This run uses the IHP SG13G2 PDK with a modified .lib file. The gates' delay, capacitance and power values were changed, so the results differ from those of the original IHP SG13G2. The other PDK files (.lef, .gds, wire RC) are unchanged.

--- src/rtl/fetch_unit.sv ---
// fetch_unit: instruction-fetch stage of the single-cycle MIPS datapath.
// Holds the PC, requests the instruction word from instruction memory,
// presents it to the decoder for one EXEC cycle (longer while stalled) and
// then updates the PC from pc_op / alu_zero / is_jr.
//
// Ports:
//   clk, rst_n            clock, synchronous active-low reset
//   pc_op, is_jr, jr_addr next-PC select, jr override and jr target
//   alu_zero, stall       ALU zero flag, EXEC hold
//   imem_req/addr/ack/rdata  instruction memory handshake
//   instr, instr_valid, opcode  latched instruction and decoder opcode
//   pc, pc_plus4          current instruction address and link value
//   fetch_err, misaligned one-cycle event pulses
//   dbg_state             current FSM state (0 FETCH, 1 EXEC, 2 RETRY)
//
// Handshake: imem_req is high for every cycle spent in FETCH with
// imem_addr = pc; a transfer happens in the cycle where imem_req and
// imem_ack are both high, and imem_rdata is captured in that same cycle.
// imem_ack while imem_req is low is ignored.
module fetch_unit #(
  parameter logic [31:0] RESET_PC    = 32'h0000_0000,
  parameter int          ACK_TIMEOUT = 16
) (
  input  logic        clk,
  input  logic        rst_n,
  input  logic [1:0]  pc_op,
  input  logic        is_jr,
  input  logic [31:0] jr_addr,
  input  logic        alu_zero,
  input  logic        stall,
  output logic        imem_req,
  output logic [31:0] imem_addr,
  input  logic        imem_ack,
  input  logic [31:0] imem_rdata,
  output logic [31:0] instr,
  output logic        instr_valid,
  output logic [5:0]  opcode,
  output logic [31:0] pc,
  output logic [31:0] pc_plus4,
  output logic        fetch_err,
  output logic        misaligned,
  output logic [1:0]  dbg_state
);

  typedef enum logic [1:0] {
    S_FETCH = 2'd0,
    S_EXEC  = 2'd1,
    S_RETRY = 2'd2
  } state_e;

  localparam logic [7:0] CNT_LAST = 8'(ACK_TIMEOUT - 1);

  state_e      state_q, state_d;
  logic [31:0] pc_q, pc_d;
  logic [31:0] instr_q, instr_d;
  logic        instr_valid_q, instr_valid_d;
  logic        fetch_err_q, fetch_err_d;
  logic        misaligned_q, misaligned_d;
  logic [7:0]  cnt_q, cnt_d;

  logic [31:0] seq_pc, btgt, jtgt, next_pc;

  // Next-PC candidates, all modulo 2^32.
  assign seq_pc = pc_q + 32'd4;
  assign btgt   = seq_pc + {{14{instr_q[15]}}, instr_q[15:0], 2'b00};
  assign jtgt   = {seq_pc[31:28], instr_q[25:0], 2'b00};

  always_comb begin
    next_pc = seq_pc;
    if (is_jr) begin
      next_pc = {jr_addr[31:2], 2'b00};
    end else begin
      case (pc_op)
        2'b00:   next_pc = seq_pc;
        2'b01:   next_pc = alu_zero ? btgt : seq_pc;
        2'b10:   next_pc = jtgt;
        default: next_pc = alu_zero ? seq_pc : btgt;
      endcase
    end
  end

  always_comb begin
    state_d       = state_q;
    pc_d          = pc_q;
    instr_d       = instr_q;
    instr_valid_d = instr_valid_q;
    cnt_d         = cnt_q;
    fetch_err_d   = 1'b0;
    misaligned_d  = 1'b0;
    case (state_q)
      S_FETCH: begin
        if (imem_ack) begin
          instr_d       = imem_rdata;
          instr_valid_d = 1'b1;
          cnt_d         = 8'd0;
          state_d       = S_EXEC;
        end else if (cnt_q == CNT_LAST) begin
          fetch_err_d = 1'b1;
          cnt_d       = 8'd0;
          state_d     = S_RETRY;
        end else begin
          cnt_d = cnt_q + 8'd1;
        end
      end
      S_RETRY: begin
        // One idle cycle so memory sees the request drop before re-issue.
        cnt_d   = 8'd0;
        state_d = S_FETCH;
      end
      S_EXEC: begin
        if (!stall) begin
          pc_d          = next_pc;
          instr_valid_d = 1'b0;
          misaligned_d  = is_jr && (jr_addr[1:0] != 2'b00);
          state_d       = S_FETCH;
        end
      end
      default: state_d = S_FETCH;
    endcase
  end

  always_ff @(posedge clk) begin
    if (!rst_n) begin
      state_q       <= S_FETCH;
      pc_q          <= RESET_PC;
      instr_q       <= 32'd0;
      instr_valid_q <= 1'b0;
      cnt_q         <= 8'd0;
      fetch_err_q   <= 1'b0;
      misaligned_q  <= 1'b0;
    end else begin
      state_q       <= state_d;
      pc_q          <= pc_d;
      instr_q       <= instr_d;
      instr_valid_q <= instr_valid_d;
      cnt_q         <= cnt_d;
      fetch_err_q   <= fetch_err_d;
      misaligned_q  <= misaligned_d;
    end
  end

  // Request is gated by rst_n so an ack arriving while reset is held can
  // never look like a completed transfer.
  assign imem_req    = rst_n && (state_q == S_FETCH);
  assign imem_addr   = pc_q;
  assign instr       = instr_q;
  assign instr_valid = instr_valid_q;
  assign opcode      = instr_valid_q ? instr_q[31:26] : 6'b111111;
  assign pc          = pc_q;
  assign pc_plus4    = seq_pc;
  assign fetch_err   = fetch_err_q;
  assign misaligned  = misaligned_q;
  assign dbg_state   = state_q;

endmodule

--- config.mk ---
export PLATFORM = ihp-sg13g2
export DESIGN_NAME = fetch_unit
export DESIGN_NICKNAME = d
export VERILOG_FILES = /design/src/rtl/fetch_unit.sv
export SDC_FILE = /design/constraint.sdc
export NUM_CORES = 1
export LEC_CHECK = 0
export BUFFER_PORTS_ARGS = -buffer_cell sg13g2_buf_2
export CORE_MARGIN = 24
export CORE_UTILIZATION = 45
export CTS_CLUSTER_SIZE = 4
export DETAILED_ROUTE_END_ITERATION = 8
export LIB_FILES = /design/modified/sg13g2_stdcell_typ_1p20V_25C.lib
export PLACE_DENSITY = 0.79
export SETUP_SLACK_MARGIN = 0.05
export SLEW_MARGIN = 20
export SYNTH_ARGS = -nofsm -noshare
export SYNTH_HDL_FRONTEND = slang
export SYNTH_SLANG_ARGS = --single-unit
--- constraint.sdc ---
create_clock -name clk -period 4.02 [get_ports clk]
set_clock_uncertainty 0.05 [all_clocks]
set_input_delay 0.804 -clock clk [delete_from_list [all_inputs] [get_ports clk]]
set_output_delay 0.804 -clock clk [all_outputs]
set_load 0.02 [all_outputs]
--- ihp-sg13g2_excerpts/config.mk ---
# From ihp-sg13g2/config.mk (excerpt)
# A value set with ?= is a default, which the design's own settings replace.
export DONT_USE_CELLS += \
sg13g2_lgcp_1 \
sg13g2_sighold \
sg13g2_slgcp_1 \
sg13g2_dfrbp_2
export IO_PLACER_V ?= Metal2
export IO_PLACER_H ?= Metal3
export MIN_ROUTING_LAYER    ?= Metal2
export MAX_ROUTING_LAYER    ?= Metal5
--- ihp-sg13g2_excerpts/tech.lef ---
# From ihp-sg13g2/lef/sg13g2_tech.lef (excerpt)
LAYER Metal2
  TYPE ROUTING ;
  DIRECTION VERTICAL ;
  PITCH 0.48 ;
  WIDTH 0.20 ;
END Metal2
LAYER Metal3
  TYPE ROUTING ;
  DIRECTION HORIZONTAL ;
  PITCH 0.42 ;
  WIDTH 0.20 ;
END Metal3
LAYER Metal4
  TYPE ROUTING ;
  DIRECTION VERTICAL ;
  PITCH 0.48 ;
  WIDTH 0.20 ;
END Metal4
LAYER Metal5
  TYPE ROUTING ;
  DIRECTION HORIZONTAL ;
  PITCH 0.42 ;
  WIDTH 0.20 ;
END Metal5
# From ihp-sg13g2/lef/sg13g2_stdcell.lef (excerpt)
SITE CoreSite
  CLASS CORE ;
  SIZE 0.48 BY 3.78 ;
END CoreSite
--- ihp-sg13g2_excerpts/setRC.tcl ---
# From ihp-sg13g2/setRC.tcl (excerpt)
# kohm/um and pF/um, for estimates until the routed wires are extracted.
set_layer_rc -layer Metal2 -resistance 2.53519E-03 -capacitance 1.69121E-04
set_layer_rc -layer Metal3 -resistance 1.54329E-03 -capacitance 1.82832E-04
set_layer_rc -layer Metal4 -resistance 6.31424E-04 -capacitance 1.66454E-04
set_layer_rc -layer Metal5 -resistance 6.84051E-04 -capacitance 8.57431E-05
set_wire_rc -signal -resistance 2.07259E-03 -capacitance 1.73072E-04
set_wire_rc -clock -resistance 2.48603E-03 -capacitance 1.44812E-04
--- ihp-sg13g2_excerpts/modified/cells.lib ---
/* modified .lib: these are not the original PDK's values */
/* Excerpt of the modified library that the flow read. It holds, for a selection of cell families,
   the type with the most instances after synthesis of run 1. Some cells of the worst setup path
   after synthesis of run 1 are included. Some of that path's arcs have their delay table, with only
   the index points near the path's slews and loads. The other tables are samples, cut to their
   first index points. Everything else is left out. */
/* /design/modified/sg13g2_stdcell_typ_1p20V_25C.lib (modified) */
library (sg13g2_stdcell_typ_1p20V_25C) {
  delay_model : table_lookup;
  capacitive_load_unit (1,pf);
  leakage_power_unit : "1pW";
  time_unit : "1ns";
  voltage_unit : "1V";
  nom_voltage : 1.2;
  power_lut_template (POWER_7x7ds1) {
    variable_1 : input_transition_time;
    variable_2 : total_output_net_capacitance;
  }
  lu_table_template (TIMING_DELAY_7x7ds1) {
    variable_1 : input_net_transition;
    variable_2 : total_output_net_capacitance;
  }
  power_lut_template (passive_POWER_7x1ds1) {
    variable_1 : input_transition_time;
  }
  cell (sg13g2_a21oi_1) {
    area : 9.072;
    cell_leakage_power : 131.649;
    pin (Y) {
      direction : "output";
      function : "!((A1*A2)+B1)";
      timing () {
        related_pin : "A1";
        timing_sense : negative_unate;
        timing_type : combinational;
        cell_rise (TIMING_DELAY_7x7ds1) {
          index_1 ("0.0186, 0.0966, 0.174");
          index_2 ("0.001, 0.0234, 0.039");
          values ( \
            "0.0501939, 0.191212, 0.287548", \
            "0.0777331, 0.225943, 0.322732", \
            "0.0928082, 0.255144, 0.353164" \
          );
        }
      }
    }
    pin (A1) {
      direction : "input";
      capacitance : 0.00220016;
    }
    pin (A2) {
      direction : "input";
      capacitance : 0.00222613;
    }
    pin (B1) {
      direction : "input";
      capacitance : 0.00210115;
    }
  }
  cell (sg13g2_and2_1) {
    area : 9.072;
    cell_leakage_power : 233.937;
    pin (X) {
      direction : "output";
      function : "(A*B)";
    }
    pin (A) {
      direction : "input";
      capacitance : 0.0022883;
    }
    pin (B) {
      direction : "input";
      capacitance : 0.00228251;
    }
  }
  cell (sg13g2_and3_1) {
    area : 12.7008;
    pin (X) {
      direction : "output";
      function : "(A*B*C)";
      timing () {
        related_pin : "C";
        timing_sense : positive_unate;
        timing_type : combinational;
        cell_rise (TIMING_DELAY_7x7ds1) {
          index_1 ("0.0186, 0.0966");
          index_2 ("0.001, 0.0234");
          values ( \
            "0.1215, 0.210422", \
            "0.15576, 0.245453" \
          );
        }
      }
    }
    pin (A) {
      direction : "input";
      capacitance : 0.00228215;
    }
    pin (B) {
      direction : "input";
      capacitance : 0.00226297;
    }
    pin (C) {
      direction : "input";
      capacitance : 0.00227023;
    }
  }
  cell (sg13g2_buf_1) {
    area : 7.2576;
    cell_leakage_power : 102.595;
    pin (X) {
      direction : "output";
      function : "A";
      timing () {
        related_pin : "A";
        timing_sense : positive_unate;
        timing_type : combinational;
        cell_rise (TIMING_DELAY_7x7ds1) {
          index_1 ("0.0186, 0.0966");
          index_2 ("0.001, 0.0234");
          values ( \
            "0.0501979, 0.116468", \
            "0.083804, 0.15072" \
          );
        }
      }
      internal_power () {
        related_pin : "A";
        rise_power (POWER_7x7ds1) {
          index_1 ("0.0186, 0.0966, 0.174");
          index_2 ("0.001, 0.0234, 0.039");
          values ( \
            "0.00817162, 0.00875792, 0.00874286", \
            "0.00778356, 0.00826413, 0.00837395", \
            "0.00783789, 0.00819043, 0.00820275" \
          );
        }
      }
    }
    pin (A) {
      direction : "input";
      capacitance : 0.00156174;
    }
  }
  cell (sg13g2_dfrbpq_1) {
    area : 48.9888;
    cell_leakage_power : 847.457;
    pin (Q) {
      direction : "output";
      function : "IQ";
      timing () {
        related_pin : "CLK";
        timing_sense : non_unate;
        timing_type : rising_edge;
        cell_rise (TIMING_DELAY_7x7ds1) {
          index_1 ("0.0186, 0.0966, 0.174");
          index_2 ("0.001, 0.0234, 0.039");
          values ( \
            "0.117234, 0.166167, 0.198654", \
            "0.145412, 0.194776, 0.227351", \
            "0.164664, 0.213938, 0.246503" \
          );
        }
      }
    }
    pin (CLK) {
      direction : "input";
      capacitance : 0.00213265;
      internal_power () {
        rise_power (passive_POWER_7x1ds1) {
          index_1 ("0.0186, 0.0966, 0.174");
          values ( \
            "0.0127038, 0.0122596, 0.0122899" \
          );
        }
      }
    }
    pin (D) {
      direction : "input";
      capacitance : 0.00109311;
    }
    pin (RESET_B) {
      direction : "input";
      capacitance : 0.00391673;
    }
    ff (IQ,IQN) {
      clear : "RESET_B'";
      clocked_on : "CLK";
      next_state : "D";
    }
  }
  cell (sg13g2_inv_1) {
    area : 5.4432;
    cell_leakage_power : 66.7834;
    pin (Y) {
      direction : "output";
      function : "!(A)";
      timing () {
        related_pin : "A";
        timing_sense : negative_unate;
        timing_type : combinational;
        cell_rise (TIMING_DELAY_7x7ds1) {
          index_1 ("0.0186, 0.0966");
          index_2 ("0.001, 0.0234, 0.039");
          values ( \
            "0.0148066, 0.0611258, 0.0922586", \
            "0.02868, 0.0917129, 0.124086" \
          );
        }
      }
    }
    pin (A) {
      direction : "input";
      capacitance : 0.00246601;
    }
  }
  cell (sg13g2_mux2_1) {
    area : 18.144;
    cell_leakage_power : 386.752;
    pin (X) {
      direction : "output";
      function : "(!S*A0)+(S*A1)";
      timing () {
        related_pin : "A0";
        timing_sense : positive_unate;
        timing_type : combinational;
        cell_rise (TIMING_DELAY_7x7ds1) {
          index_1 ("0.0186, 0.0966");
          index_2 ("0.001, 0.0234");
          values ( \
            "0.0956479, 0.181146", \
            "0.138643, 0.224544" \
          );
        }
      }
    }
    pin (A0) {
      direction : "input";
      capacitance : 0.00211322;
    }
    pin (A1) {
      direction : "input";
      capacitance : 0.0021923;
    }
    pin (S) {
      direction : "input";
      capacitance : 0.00383824;
    }
  }
  cell (sg13g2_nand2_1) {
    area : 7.2576;
    cell_leakage_power : 125.931;
    pin (Y) {
      direction : "output";
      function : "!(A*B)";
    }
    pin (A) {
      direction : "input";
      capacitance : 0.00230874;
    }
    pin (B) {
      direction : "input";
      capacitance : 0.0023825;
    }
  }
  cell (sg13g2_nand4_1) {
    area : 10.8864;
    pin (Y) {
      direction : "output";
      function : "!(A*B*C*D)";
      timing () {
        related_pin : "C";
        timing_sense : negative_unate;
        timing_type : combinational;
        cell_fall (TIMING_DELAY_7x7ds1) {
          index_1 ("0.0186, 0.0966");
          index_2 ("0.001, 0.0234, 0.039");
          values ( \
            "0.0641437, 0.208262, 0.307493", \
            "0.0849204, 0.232553, 0.332121" \
          );
        }
      }
    }
    pin (A) {
      direction : "input";
      capacitance : 0.00229682;
    }
    pin (B) {
      direction : "input";
      capacitance : 0.00240827;
    }
    pin (C) {
      direction : "input";
      capacitance : 0.00242326;
    }
    pin (D) {
      direction : "input";
      capacitance : 0.00239947;
    }
  }
  cell (sg13g2_nor2_1) {
    area : 7.2576;
    cell_leakage_power : 148.433;
    pin (Y) {
      direction : "output";
      function : "!(A+B)";
    }
    pin (A) {
      direction : "input";
      capacitance : 0.00237173;
    }
    pin (B) {
      direction : "input";
      capacitance : 0.00227687;
    }
  }
  cell (sg13g2_nor4_1) {
    area : 10.8864;
    pin (Y) {
      direction : "output";
      function : "!(A+B+C+D)";
      timing () {
        related_pin : "A";
        timing_sense : negative_unate;
        timing_type : combinational;
        cell_rise (TIMING_DELAY_7x7ds1) {
          index_1 ("0.0186, 0.0966");
          index_2 ("0.001, 0.0234");
          values ( \
            "0.0961721, 0.31756", \
            "0.117164, 0.339199" \
          );
        }
      }
    }
    pin (A) {
      direction : "input";
      capacitance : 0.00232966;
    }
    pin (B) {
      direction : "input";
      capacitance : 0.00234234;
    }
    pin (C) {
      direction : "input";
      capacitance : 0.00231842;
    }
    pin (D) {
      direction : "input";
      capacitance : 0.00220942;
    }
  }
  cell (sg13g2_o21ai_1) {
    area : 9.072;
    cell_leakage_power : 122.841;
    pin (Y) {
      direction : "output";
      function : "!((A1+A2)*B1)";
      timing () {
        related_pin : "A1";
        timing_sense : negative_unate;
        timing_type : combinational;
        cell_rise (TIMING_DELAY_7x7ds1) {
          index_1 ("0.0186, 0.0966");
          index_2 ("0.001, 0.0234");
          values ( \
            "0.0621626, 0.207973", \
            "0.0886739, 0.23811" \
          );
        }
      }
      internal_power () {
        related_pin : "B1";
        rise_power (POWER_7x7ds1) {
          index_1 ("0.0186, 0.0966");
          index_2 ("0.001, 0.0234, 0.039");
          values ( \
            "0.00265826, 0.00346437, 0.0034524", \
            "0.00241752, 0.00309389, 0.00315506" \
          );
        }
      }
    }
    pin (A1) {
      direction : "input";
      capacitance : 0.00310183;
    }
    pin (A2) {
      direction : "input";
      capacitance : 0.00307335;
    }
    pin (B1) {
      direction : "input";
      capacitance : 0.00295286;
    }
  }
  cell (sg13g2_or2_1) {
    area : 9.072;
    cell_leakage_power : 166.598;
    pin (X) {
      direction : "output";
      function : "(A+B)";
      timing () {
        related_pin : "B";
        timing_sense : positive_unate;
        timing_type : combinational;
        cell_fall (TIMING_DELAY_7x7ds1) {
          index_1 ("0.0186, 0.0966, 0.174");
          index_2 ("0.001, 0.0234");
          values ( \
            "0.0885968, 0.155319", \
            "0.121516, 0.18913", \
            "0.144864, 0.214038" \
          );
        }
      }
    }
    pin (A) {
      direction : "input";
      capacitance : 0.00232062;
    }
    pin (B) {
      direction : "input";
      capacitance : 0.00215929;
    }
  }
  cell (sg13g2_tiehi) {
    area : 7.2576;
    cell_leakage_power : 84.7765;
    pin (L_HI) {
      direction : "output";
      function : "1";
    }
  }
  cell (sg13g2_xnor2_1) {
    area : 14.5152;
    cell_leakage_power : 241.511;
    pin (Y) {
      direction : "output";
      function : "!(A^B)";
      timing () {
        related_pin : "B";
        timing_sense : non_unate;
        timing_type : combinational;
        cell_rise (TIMING_DELAY_7x7ds1) {
          index_1 ("0.0186, 0.0966");
          index_2 ("0.0234, 0.039");
          values ( \
            "0.124345, 0.186461", \
            "0.149194, 0.21151" \
          );
        }
      }
    }
    pin (A) {
      direction : "input";
      capacitance : 0.00545314;
    }
    pin (B) {
      direction : "input";
      capacitance : 0.00493566;
    }
  }
}
Results with the modified .lib:
# After elaboration in Yosys (flattened, before gate mapping)
# Cells that the tools add are included.
# totals
output_inout_bits	140
latch_bits	0
mem_bits_rw	0
memories	0
romBits	0
reg_bits	77
# classes
n_div	0
order_cmp	0
n_reduce_logical	13
bitwise_logic	4
n_addsub	3
shifts	0
n_eq_ne	8
n_mul	0
mux	16
# ops
op	count
$mux 32	3
$pmux 32 s3	1
$add 32x3->32 const B	1
$add 32x32->32	1
$mux 8	2
$pmux 8 s2	1
$add 8x1->8 const B	1
$eq 8x4->1 const B	1
$mux 2	3
$mux 6	1
$reduce_and 2->1	3
$reduce_bool 2->1	3
$reduce_or 3->1	2
$eq 2x1->1 const B	2
$eq 2x2->1 const B	2
$logic_not 2->1	2
$ne 2x2->1 const B	2
$not 1->1	4
$pmux 2 s2	1
$mux 1	3
$ne 3x3->1 const B	1
$reduce_and 3->1	1
$logic_and 1x1->1	2
$pmux 1 s2	1

# Logic depth before layout (Yosys ltp)
# Gate-level depths: netlist of run 1.
# logic_depth
word_depth	5
mapped_depth	19

# Least setup slack after synthesis of run 1
# OpenSTA, ideal clock, no wires.
# synth_timing
path_type	register to output
from	reg pc_q[4] (netlist: imem_addr[4])
to	out pc_plus4[31]
path_slack_ps	1580
path_stages_with_launch	14
n_path_buf	5
arrival_time_ps	1586
required_time_ps	3166
path_cell_list	dfrbpq_1 -> buf_16 -> nand4_1 -> buf_4 -> nor4_1 -> buf_1 -> nand3_1 -> buf_1 -> nor3_1 -> and3_1 -> buf_1 -> nand3_1 -> or2_1 -> xnor2_1
# synth_via
elab_chain_len	1
# synth_rtl
element	line_no	rtl
from (decl)	54	logic [31:0] pc_q, pc_d;
from (signal assigned)	133	pc_q <= pc_d;
$add 32x3->32	64	assign seq_pc = pc_q + 32'd4;
to (decl)	39	output logic [31:0] pc_plus4,
# No other way between the ends.

# Final worst setup path of run 1
# layout_timing
from	reg pc_q[5] (netlist: imem_addr[5])
to	out pc_plus4[31]
# The elaborated chain is that of the path after synthesis.

# Use of the excerpt's cells after synthesis of run 1
# synth_cell_usage
cell	count	total_area_um2
buf_1	146	1059.6
nand2_1	113	820.1
o21ai_1	95	861.8
a21oi_1	91	825.6
nor2_1	85	616.9
dfrbpq_1	75	3674.2
inv_1	49	266.7
mux2_1	29	526.2
xnor2_1	28	406.4
and2_1	27	244.9
nand4_1	22	239.5
nor4_1	19	206.8
or2_1	13	117.9
and3_1	9	114.3
tiehi	1	7.3
types not in the excerpt (21)	302	3481.2
all cells	1104	13469.5

# Cell delays on the worst setup path before layout of run 1
# OpenSTA, ideal clock, no wires.
# synth_launch
path_type	register to output
launch_clk_at_ns	0.0000
# synth_path_arcs
cell	arc	edges	input_transition_ns	load_cap_pF	cell_delay_ns	t_out_ns
dfrbpq_1	CLK->Q	rise->rise	0.0000	0.0335	0.1805	0.1805
buf_16	A->X	rise->rise	0.1078	0.0252	0.1031	0.2835
nand4_1	C->Y	rise->fall	0.0247	0.0024	0.0751	0.3586
buf_4	A->X	fall->fall	0.0552	0.0214	0.0952	0.4538
nor4_1	A->Y	fall->rise	0.0326	0.0016	0.1057	0.5595
buf_1	A->X	rise->rise	0.0786	0.0221	0.1390	0.6985
nand3_1	C->Y	rise->fall	0.1000	0.0015	0.0705	0.7690
buf_1	A->X	fall->fall	0.0448	0.0121	0.0922	0.8612
nor3_1	A->Y	fall->rise	0.0477	0.0048	0.0997	0.9608
and3_1	C->X	rise->rise	0.0865	0.0016	0.1537	1.1145
buf_1	A->X	rise->rise	0.0334	0.0132	0.0928	1.2073
nand3_1	C->Y	rise->fall	0.0642	0.0070	0.0887	1.2959
or2_1	B->X	fall->fall	0.0731	0.0049	0.1234	1.4193
xnor2_1	B->Y	fall->rise	0.0355	0.0327	0.1667	1.5860
# synth_path_end
arrival_time_ns	1.5860
required_time_ns	3.1660
path_slack_ns	1.5800

Results with the modified .lib:
==> results of run 1 <==
registers in the layout (all words and copies together), names as in the netlist:
signal	cells
fetch_err	1
cnt_q	8
instr	32
instr_valid	1
misaligned	1
imem_addr	30
dbg_state	2
layout by cell type, fill, tap and decap left out:
cell / netlist / final
nor4_1: 19 / 19
o21ai_1: 95 / 95
buf_16: 2 / 16
or2_1: 13 / 13
inv_1: 49 / 54
buf_2: 10 / 205
tiehi: 1 / 75
xnor2_1: 28 / 28
or4_1: 7 / 7
and4_1: 5 / 5
nand3b_1: 10 / 10
nand4_1: 22 / 22
inv_4: 1 / 1
a22oi_1: 17 / 17
and3_1: 9 / 9
xor2_1: 17 / 17
nand2_1: 113 / 113
nor3_2: 1 / 1
nor2b_1: 11 / 11
and2_1: 27 / 27
nand2b_1: 22 / 22
nand3_1: 71 / 71
nor3_1: 53 / 53
a21oi_2: 2 / 2
nor4_2: 3 / 3
a21oi_1: 91 / 91
dfrbpq_1: 75 / 75
nor2_1: 85 / 85
buf_1: 146 / 100
a221oi_1: 39 / 39
a21o_1: 14 / 14
buf_8: 5 / 1
tielo: 1 / 6
mux2_1: 29 / 29
or3_1: 4 / 4
power by group:
part           internal [uW]  switching (uW)  total [uW]
clock network            849             221        1070
registers               1210            27.5        1240
logic                    192             224         417
routing by layer:
metal	GRT usage, %	up-vias	share of wire [%]
Metal1	-	4225	-
Metal2	24.9	3886	48
Metal4	0.418	6	5.3
Metal3	17.4	342	46
Metal5	0	-	0.092
cells in the mapped netlist (all sizes together), types with 14 or more instances:
library cell	instances
a21o	14
a21oi	93
a221oi	39
a22oi	17
and2	27
buf	170
dfrbpq	75
inv	50
mux2	29
nand2	113
nand2b	22
nand3	71
nand4	22
nor2	85
nor3	54
nor4	22
o21ai	95
xnor2	28
xor2	17
logic make-up after synthesis:
family | Yosys count | share of synthesized area, %
buffers and inverters | 220 | 12.9
muxes | 29 | 3.91
and+or+nand+nor | 475 | 31.3
AOI/OAI and AO/OA | 258 | 19.6
other | 2 | 0.108
DFF | 75 | 27.3
xor gates and xnor gates | 45 | 4.85
stage by stage:
step | util [%] | instance area (um2) | std cells | hold WS (ns) | setup slack, ns
finish | 54.2 | 15900 | 1340 | 0.167 | 0.902
global route | 54.2 | 15900 | 1340 | 0.185 | 0.717
CTS | 54.2 | 15900 | 1340 | 0.167 | 0.936
detailed placement | 51.6 | 15200 | 1318 | 0.160 | 1.13
global placement | 51.6 | 15200 | 1318 | 0.156 | 1.25
floorplan | - | 14000 | 1183 | 0.178 | 1.58
worst paths after layout:
| path | startpoint | to | slack (ns) | cells past startpoint |
|---|---|---|---|---|
| setup reg to reg | imem_addr[5]$_SDFFE_PN0P_ | imem_addr[18]$_SDFFE_PN0P_ | 1.04 | 13 |
| hold reg to reg | cnt_q[4]$_SDFFE_PN0P_ | dbg_state[1]$_SDFFE_PN0P_ | 0.17 | 1 |
| setup / recovery | imem_addr[5]$_SDFFE_PN0P_ | pc_plus4[31] | 0.90 | 10 |
| hold / removal | cnt_q[4]$_SDFFE_PN0P_ | dbg_state[1]$_SDFFE_PN0P_ | 0.17 | 1 |
layout make-up:
class                   count  area [um2]
flip-flops and latches     75        3670
repair buffers            305        2590
tie cells                  81         588
inverters                  50         278
multi-input cells         807        8040
fillers                  1764       13400
clock buffers              17         749
clock inverters             5        27.2
worst max-delay path: stages, from the launching register on:
cell,delay [ns]
dfrbpq_1,0.20
nand4_1,0.37
nor4_1,0.18
buf_1,0.19
nand3_1,0.17
nor3_1,0.17
and3_1,0.24
nand3_1,0.11
or2_1,0.13
xnor2_1,0.11
buf_2,0.14
==> results by group, run 1 <==
Logic synthesis
  • Top cells by area, synth: dfrbpq_1, buf_1, o21ai_1
  • YS warnings: 1
  • Register bit total from synthesis: 75
  • Syn avg cell area: 12.2 um2
  • Synth cell types: 36
  • Ys flop type: dfrbpq_1
  • Sequential cell area fraction in the yosys report: 27.3%
  • Syn Std Cell Area: 13500 um2
  • Cells after synthesis: 1104
  • Yosys top cell area share: 27.3%
  • Synth area leader: dfrbpq_1

Detailed routing
  • 1st-iter DRT viols: 723
  • Final ANT Viol Nets: 0
  • Metal3 wire length: 18200 um
  • DRC errors left: 0
  • Post-DR vias/cell: 6.31
  • Drt pass-1 iters: 5
  • Final wirelength: 39200 um
  • Wirelength per Cell: 29.3 um
  • Metal4 WL: 2080 um
  • Metal2 Wirelength: 19000 um
  • Vias: 8459

Hold path
  • HP Class: reg -> reg

Die
  • Num rows: 45
  • # Taps: 0
  • # IOs: 212
  • Core Area: 29400 um2
  • Initial core utilization: 45.8%
  • Die area: 48800 um2
  • Die Span Y: 221 um
  • Die W: 221 um

Critical path
  • Worst-path fanout max: 8
  • CP arrival: 2.26 ns
  • CP required: 3.17 ns
  • CP Launch Type: flip-flop
  • Critical path capture point type: primary output
  • Crit path kind: reg -> out

Clocking
  • CTS sink count: 75
  • Post-CTS sizing: 0
  • # H-tree levels: 4
  • Clock buffer depth: 2
  • Worst-Skew Late Latency: 0.26 ns
  • Clock transition at path regs: 0.03 ns
  • CTS Buf Count: 17
  • Hold buffer count at cts: 0
  • Setup bufs post-CTS: 0
  • Clk Tree Root Cell: buf_8
  • CTS tree: built

Timing
  • Final min period: 3.12 ns
  • Slew margin rel.: 76.5%
  • Tcrit/Tclk final: 77.6%
  • Final setup vio count: 0
  • Setup_tns: 0 ns
  • F_max: 321 MHz
  • Final Max Tran Viols: 0
  • Max-fanout violation count: 1
  • Final number of hold-violating endpoints: 0
  • RSZ-0062 raised after global routing: no
  • Worst-Margin Slew: 0.589 ns

Job
  • MaxCap Viol Count: 0

Global routing
  • Initial antenna violation count: 0
  • Largest net degree at the start of global routing: 17
  • Gr ovfl total: 0
  • Vias in the first global route: 8160
  • All-layer global routing usage: 10.5%
  • First-pass GRT wire length: 58000 um

Final layout
  • # diodes: 0
  • Share of layout cells above drive strength 1: 17.1%
  • Layout area overhead: 18.4%
  • Fin nets: 1409

Placed design
  • Buffers on Ports: 205
  • Post-DP HPWL: 32300 um
  • Gpl congestion: 0.594

Power
  • Cell Pwr Density: 171 nW/um2
  • VDD IR max: 0.00932 V
  • LEAKAGE: 1.29 uW
  • Pwr Total: 2730 uW

Outcome
  • Status: finished with violations
  • Failing checks: fanout limit
No activity file was read; power rests on OpenSTA's default activity.
==> run 2, diff against run 1 <==
- ABC_AREA: unset -> 1
- PLACE_DENSITY: 0.79 -> 0.85
- clock period: 4.02 -> 2.6 ns (I/O delays scaled with it)
Results with the modified .lib:
==> run 2 against run 1 <==
  * The run ends with fanout limit, setup timing unresolved
  * Die area is 16% lower
  * Routed wire length down 18%
  * Global-route usage decreased by 0.56 points
  * Sequential power grew 54%
  * Area after synthesis is 20% lower
  * Flip-flop and latch count unchanged
  * Critical path type unchanged
  * Largest power group unchanged
==> results by group, run 2 <==
Outcome
  • Status: finished with violations
  • Failing checks: fanout limit, setup timing

Die
  • # Taps: 0
  • Core Area: 23400 um2
  • Num rows: 40
  • Initial core utilization: 46.2%
  • Die W: 203 um
  • Die area: 41200 um2
  • # IOs: 212
  • Die Span Y: 203 um

Final layout
  • Layout area overhead: 36.0%
  • Most common cell after layout, fill and taps aside: buf_2
  • # diodes: 0
  • Most frequent cells in the layout: buf_2, buf_1, inv_1
  • Post-route cell area: 14700 um2
  • Filler cells: 1242
  • Seq. cell area: 3670 um2
  • Post-Layout Cell Count: 1280
  • Share of layout cells above drive strength 1: 23.4%
  • Max FFs per register: 32
  • Fin nets: 1349
  • Multi-input logic area: 5580 um2

Clocking
  • Clk Tree Root Cell: buf_8
  • Hold buffer count at cts: 0
  • CTS sink count: 75
  • Clock transition at path regs: 0.03 ns
  • CTS Buf Count: 17
  • Clock buffer depth: 2
  • # H-tree levels: 4
  • Worst-Skew Late Latency: 0.25 ns
  • CTS tree: built

Critical path
  • R2r setup slk: 0.01 ns
  • Crit path capture: pc_plus4[30]
  • R2R cell count: 32
  • CP required: 2.03 ns
  • CP Launch Type: flip-flop
  • Critical path capture point type: primary output
  • CP arrival: 2.09 ns
  • Crit path kind: reg -> out
  • Worst-path fanout max: 4
  • Reg-to-reg endpoint: imem_addr[27]$_SDFFE_PN0P_
  • Crit path from: imem_addr[2]$_SDFFE_PN0P_
  • Critical R2R Launch: imem_addr[2]$_SDFFE_PN0P_

Timing
  • Worst-Margin Slew: 0.419 ns
  • Final worst slack: -0.0570 ns
  • Tcrit/Tclk final: 102%
  • RSZ-0062 raised after global routing: yes
  • Max-fanout violation count: 1
  • Final number of hold-violating endpoints: 0
  • Final min period: 2.66 ns
  • Final Max Tran Viols: 0
  • Slew margin rel.: 83.3%
  • Final setup vio count: 3
  • F_max: 376 MHz
  • Fin Hold WS: 0.177 ns

Detailed routing
  • 1st-iter DRT viols: 551
  • Drt pass-1 iters: 5
  • Final wirelength: 32000 um
  • Final ANT Viol Nets: 0
  • Metal3 wire length: 13000 um
  • Post-DR vias/cell: 5.49
  • DRC errors left: 0
  • Vias: 7031
  • DR top layer: Metal5
  • Wirelength per Cell: 25.0 um
  • Metal2 Wirelength: 16300 um
  • Metal4 WL: 2660 um

Placed design
  • # placed instances: 1158
  • Buffers on Ports: 205
  • Gpl congestion: 0.561
  • Post-DP HPWL: 24300 um
  • Post-DP Area: 12900 um2

Logic synthesis
  • Register bit total from synthesis: 75
  • Cells after synthesis: 891
  • Syn avg cell area: 12.1 um2
  • Top cells by area, synth: dfrbpq_1, nand2_1, inv_1
  • Ys flop type: dfrbpq_1
  • YS warnings: 1
  • Sequential cell area fraction in the yosys report: 34.0%
  • Most frequent cell after synthesis: inv_1
  • Synth cell types: 33
  • Synth area leader: dfrbpq_1
  • Commonest cells in the netlist: inv_1, nand2_1, o21ai_1
  • Yosys top cell area share: 34.0%
  • Syn Std Cell Area: 10800 um2

Power
  • Switching power: 677 uW
  • Clock power share: 39.7%
  • VDD IR max: 0.00548 V
  • LEAKAGE: 0.887 uW
  • Pwr Total: 4150 uW
  • Sequential share of power: 46.2%
  • Cell Pwr Density: 282 nW/um2
  • Internal power: 3470 uW
  • Sw Share: 16.3%
  • Comb pwr share: 14.2%

Global routing
  • First-pass GRT wire length: 46800 um
  • Largest net degree at the start of global routing: 17
  • All-layer global routing usage: 9.92%
  • Vias in the first global route: 6608
  • Initial antenna violation count: 0
  • Gr ovfl total: 0

Job
  • MaxCap Viol Count: 0

Hold path
  • HP Class: reg -> reg
run 2: cell count changes after synthesis, moves of 21 or more:
cell	previous run	this run
inv_1	49	140
buf_1	146	66
nor3_1	53	7
nor2_1	85	51
a221oi_1	39	10
mux2_1	29	0
nand2_1	113	139
and2_1	27	5
a21oi_1	91	70
run 2: how the worst min path moves through the flow:
| stage | start | end | slack, ns | depth (start not counted) |
|---|---|---|---|---|
| 2_1_floorplan | cnt_q[7]$_SDFFE_PN0P_ | cnt_q[7]$_SDFFE_PN0P_ | 0.16 | 1 |
| 3_3_place_gp | cnt_q[6]$_SDFFE_PN0P_ | cnt_q[6]$_SDFFE_PN0P_ | 0.17 | 2 |
| 3_5_place_dp | instr[31]$_SDFFE_PN0P_ | instr[31]$_SDFFE_PN0P_ | 0.17 | 2 |
| 4_1_cts | instr[28]$_SDFFE_PN0P_ | instr[28]$_SDFFE_PN0P_ | 0.18 | 2 |
| 5_1_grt | instr[28]$_SDFFE_PN0P_ | instr[28]$_SDFFE_PN0P_ | 0.19 | 2 |
| 6_report | instr[28]$_SDFFE_PN0P_ | instr[28]$_SDFFE_PN0P_ | 0.18 | 2 |
run 2: per-layer routing:
layer	global-route usage (%)	vias up
Metal1	-	3559
Metal2	25.3	3064
Metal3	14.8	398
Metal4	0.870	10
Metal5	0	-
run 2: per-stage QoR:
stage | TNS [ns] | util (%) | setup slack [ns]
after floorplan | 0 | - | 0.207
after global placement | 0 | 55.1 | 0.0924
after detailed placement | 0 | 55.1 | 0.0151
after CTS | -0.0686 | 61.0 | -0.0332
after global routing | -2.02 | 62.8 | -0.274
final | -0.123 | 62.8 | -0.0570
run 2: critical path: stages, from the launching register on:
cell,delay (ns)
dfrbpq_1,0.13
nand3_1,0.09
nor2_2,0.07
nand3_1,0.09
nor2_2,0.06
nand3_1,0.09
nor2_2,0.07
nand2_2,0.05
nor2_2,0.06
nand2_2,0.05
nor2_2,0.06
nand2_2,0.06
nor2_2,0.06
nand2_2,0.05
nor2b_2,0.06
nand2_2,0.05
nor2_2,0.05
nand2_2,0.05
nor2b_2,0.05
nand2_2,0.06
nor2b_2,0.06
nand2_2,0.05
nor3_2,0.09
nand2_2,0.05
buf_1,0.08
xnor2_1,0.10
buf_8,0.11
run 2: timing repair:
action | in CTS | in global routing
setup buffers | 73 | 60
resized for setup | 16 | 35
setup endpoints to repair | 7 | 30
pin swaps | 22 | 42
run 2: cell families after synthesis:
| kind of cell | share of synthesized area [%] |
|---|---|
| XOR/XNOR | 6.59 |
| flip-flops | 34.0 |
| AO/OA/AOI/OAI | 15.8 |
| buffers and inverters | 14.9 |
| AND/OR/NAND/NOR | 28.5 |
| other | 0.135 |
run 2: power groups by stage:
stage               registers, uW  logic [uW]  clock network (uW)
global placement             1920         530                   0
CTS                          1910         554                1650
global route                 1920         642                1710
finish                       1910         588                1640
detailed placement           1930         542                   0
floorplan                    1950         324                   0
run 2: final cells by class:
cell class | instances | share of cell area (%)
Inverter | 145 | 5.51
Multi-Input combinational cell | 591 | 38.0
Timing Repair Buffer | 366 | 22.1
Sequential cell | 75 | 25.0
Clock buffer | 17 | 5.10
Clock inverter | 5 | 0.185
Tie cell | 81 | 4.00
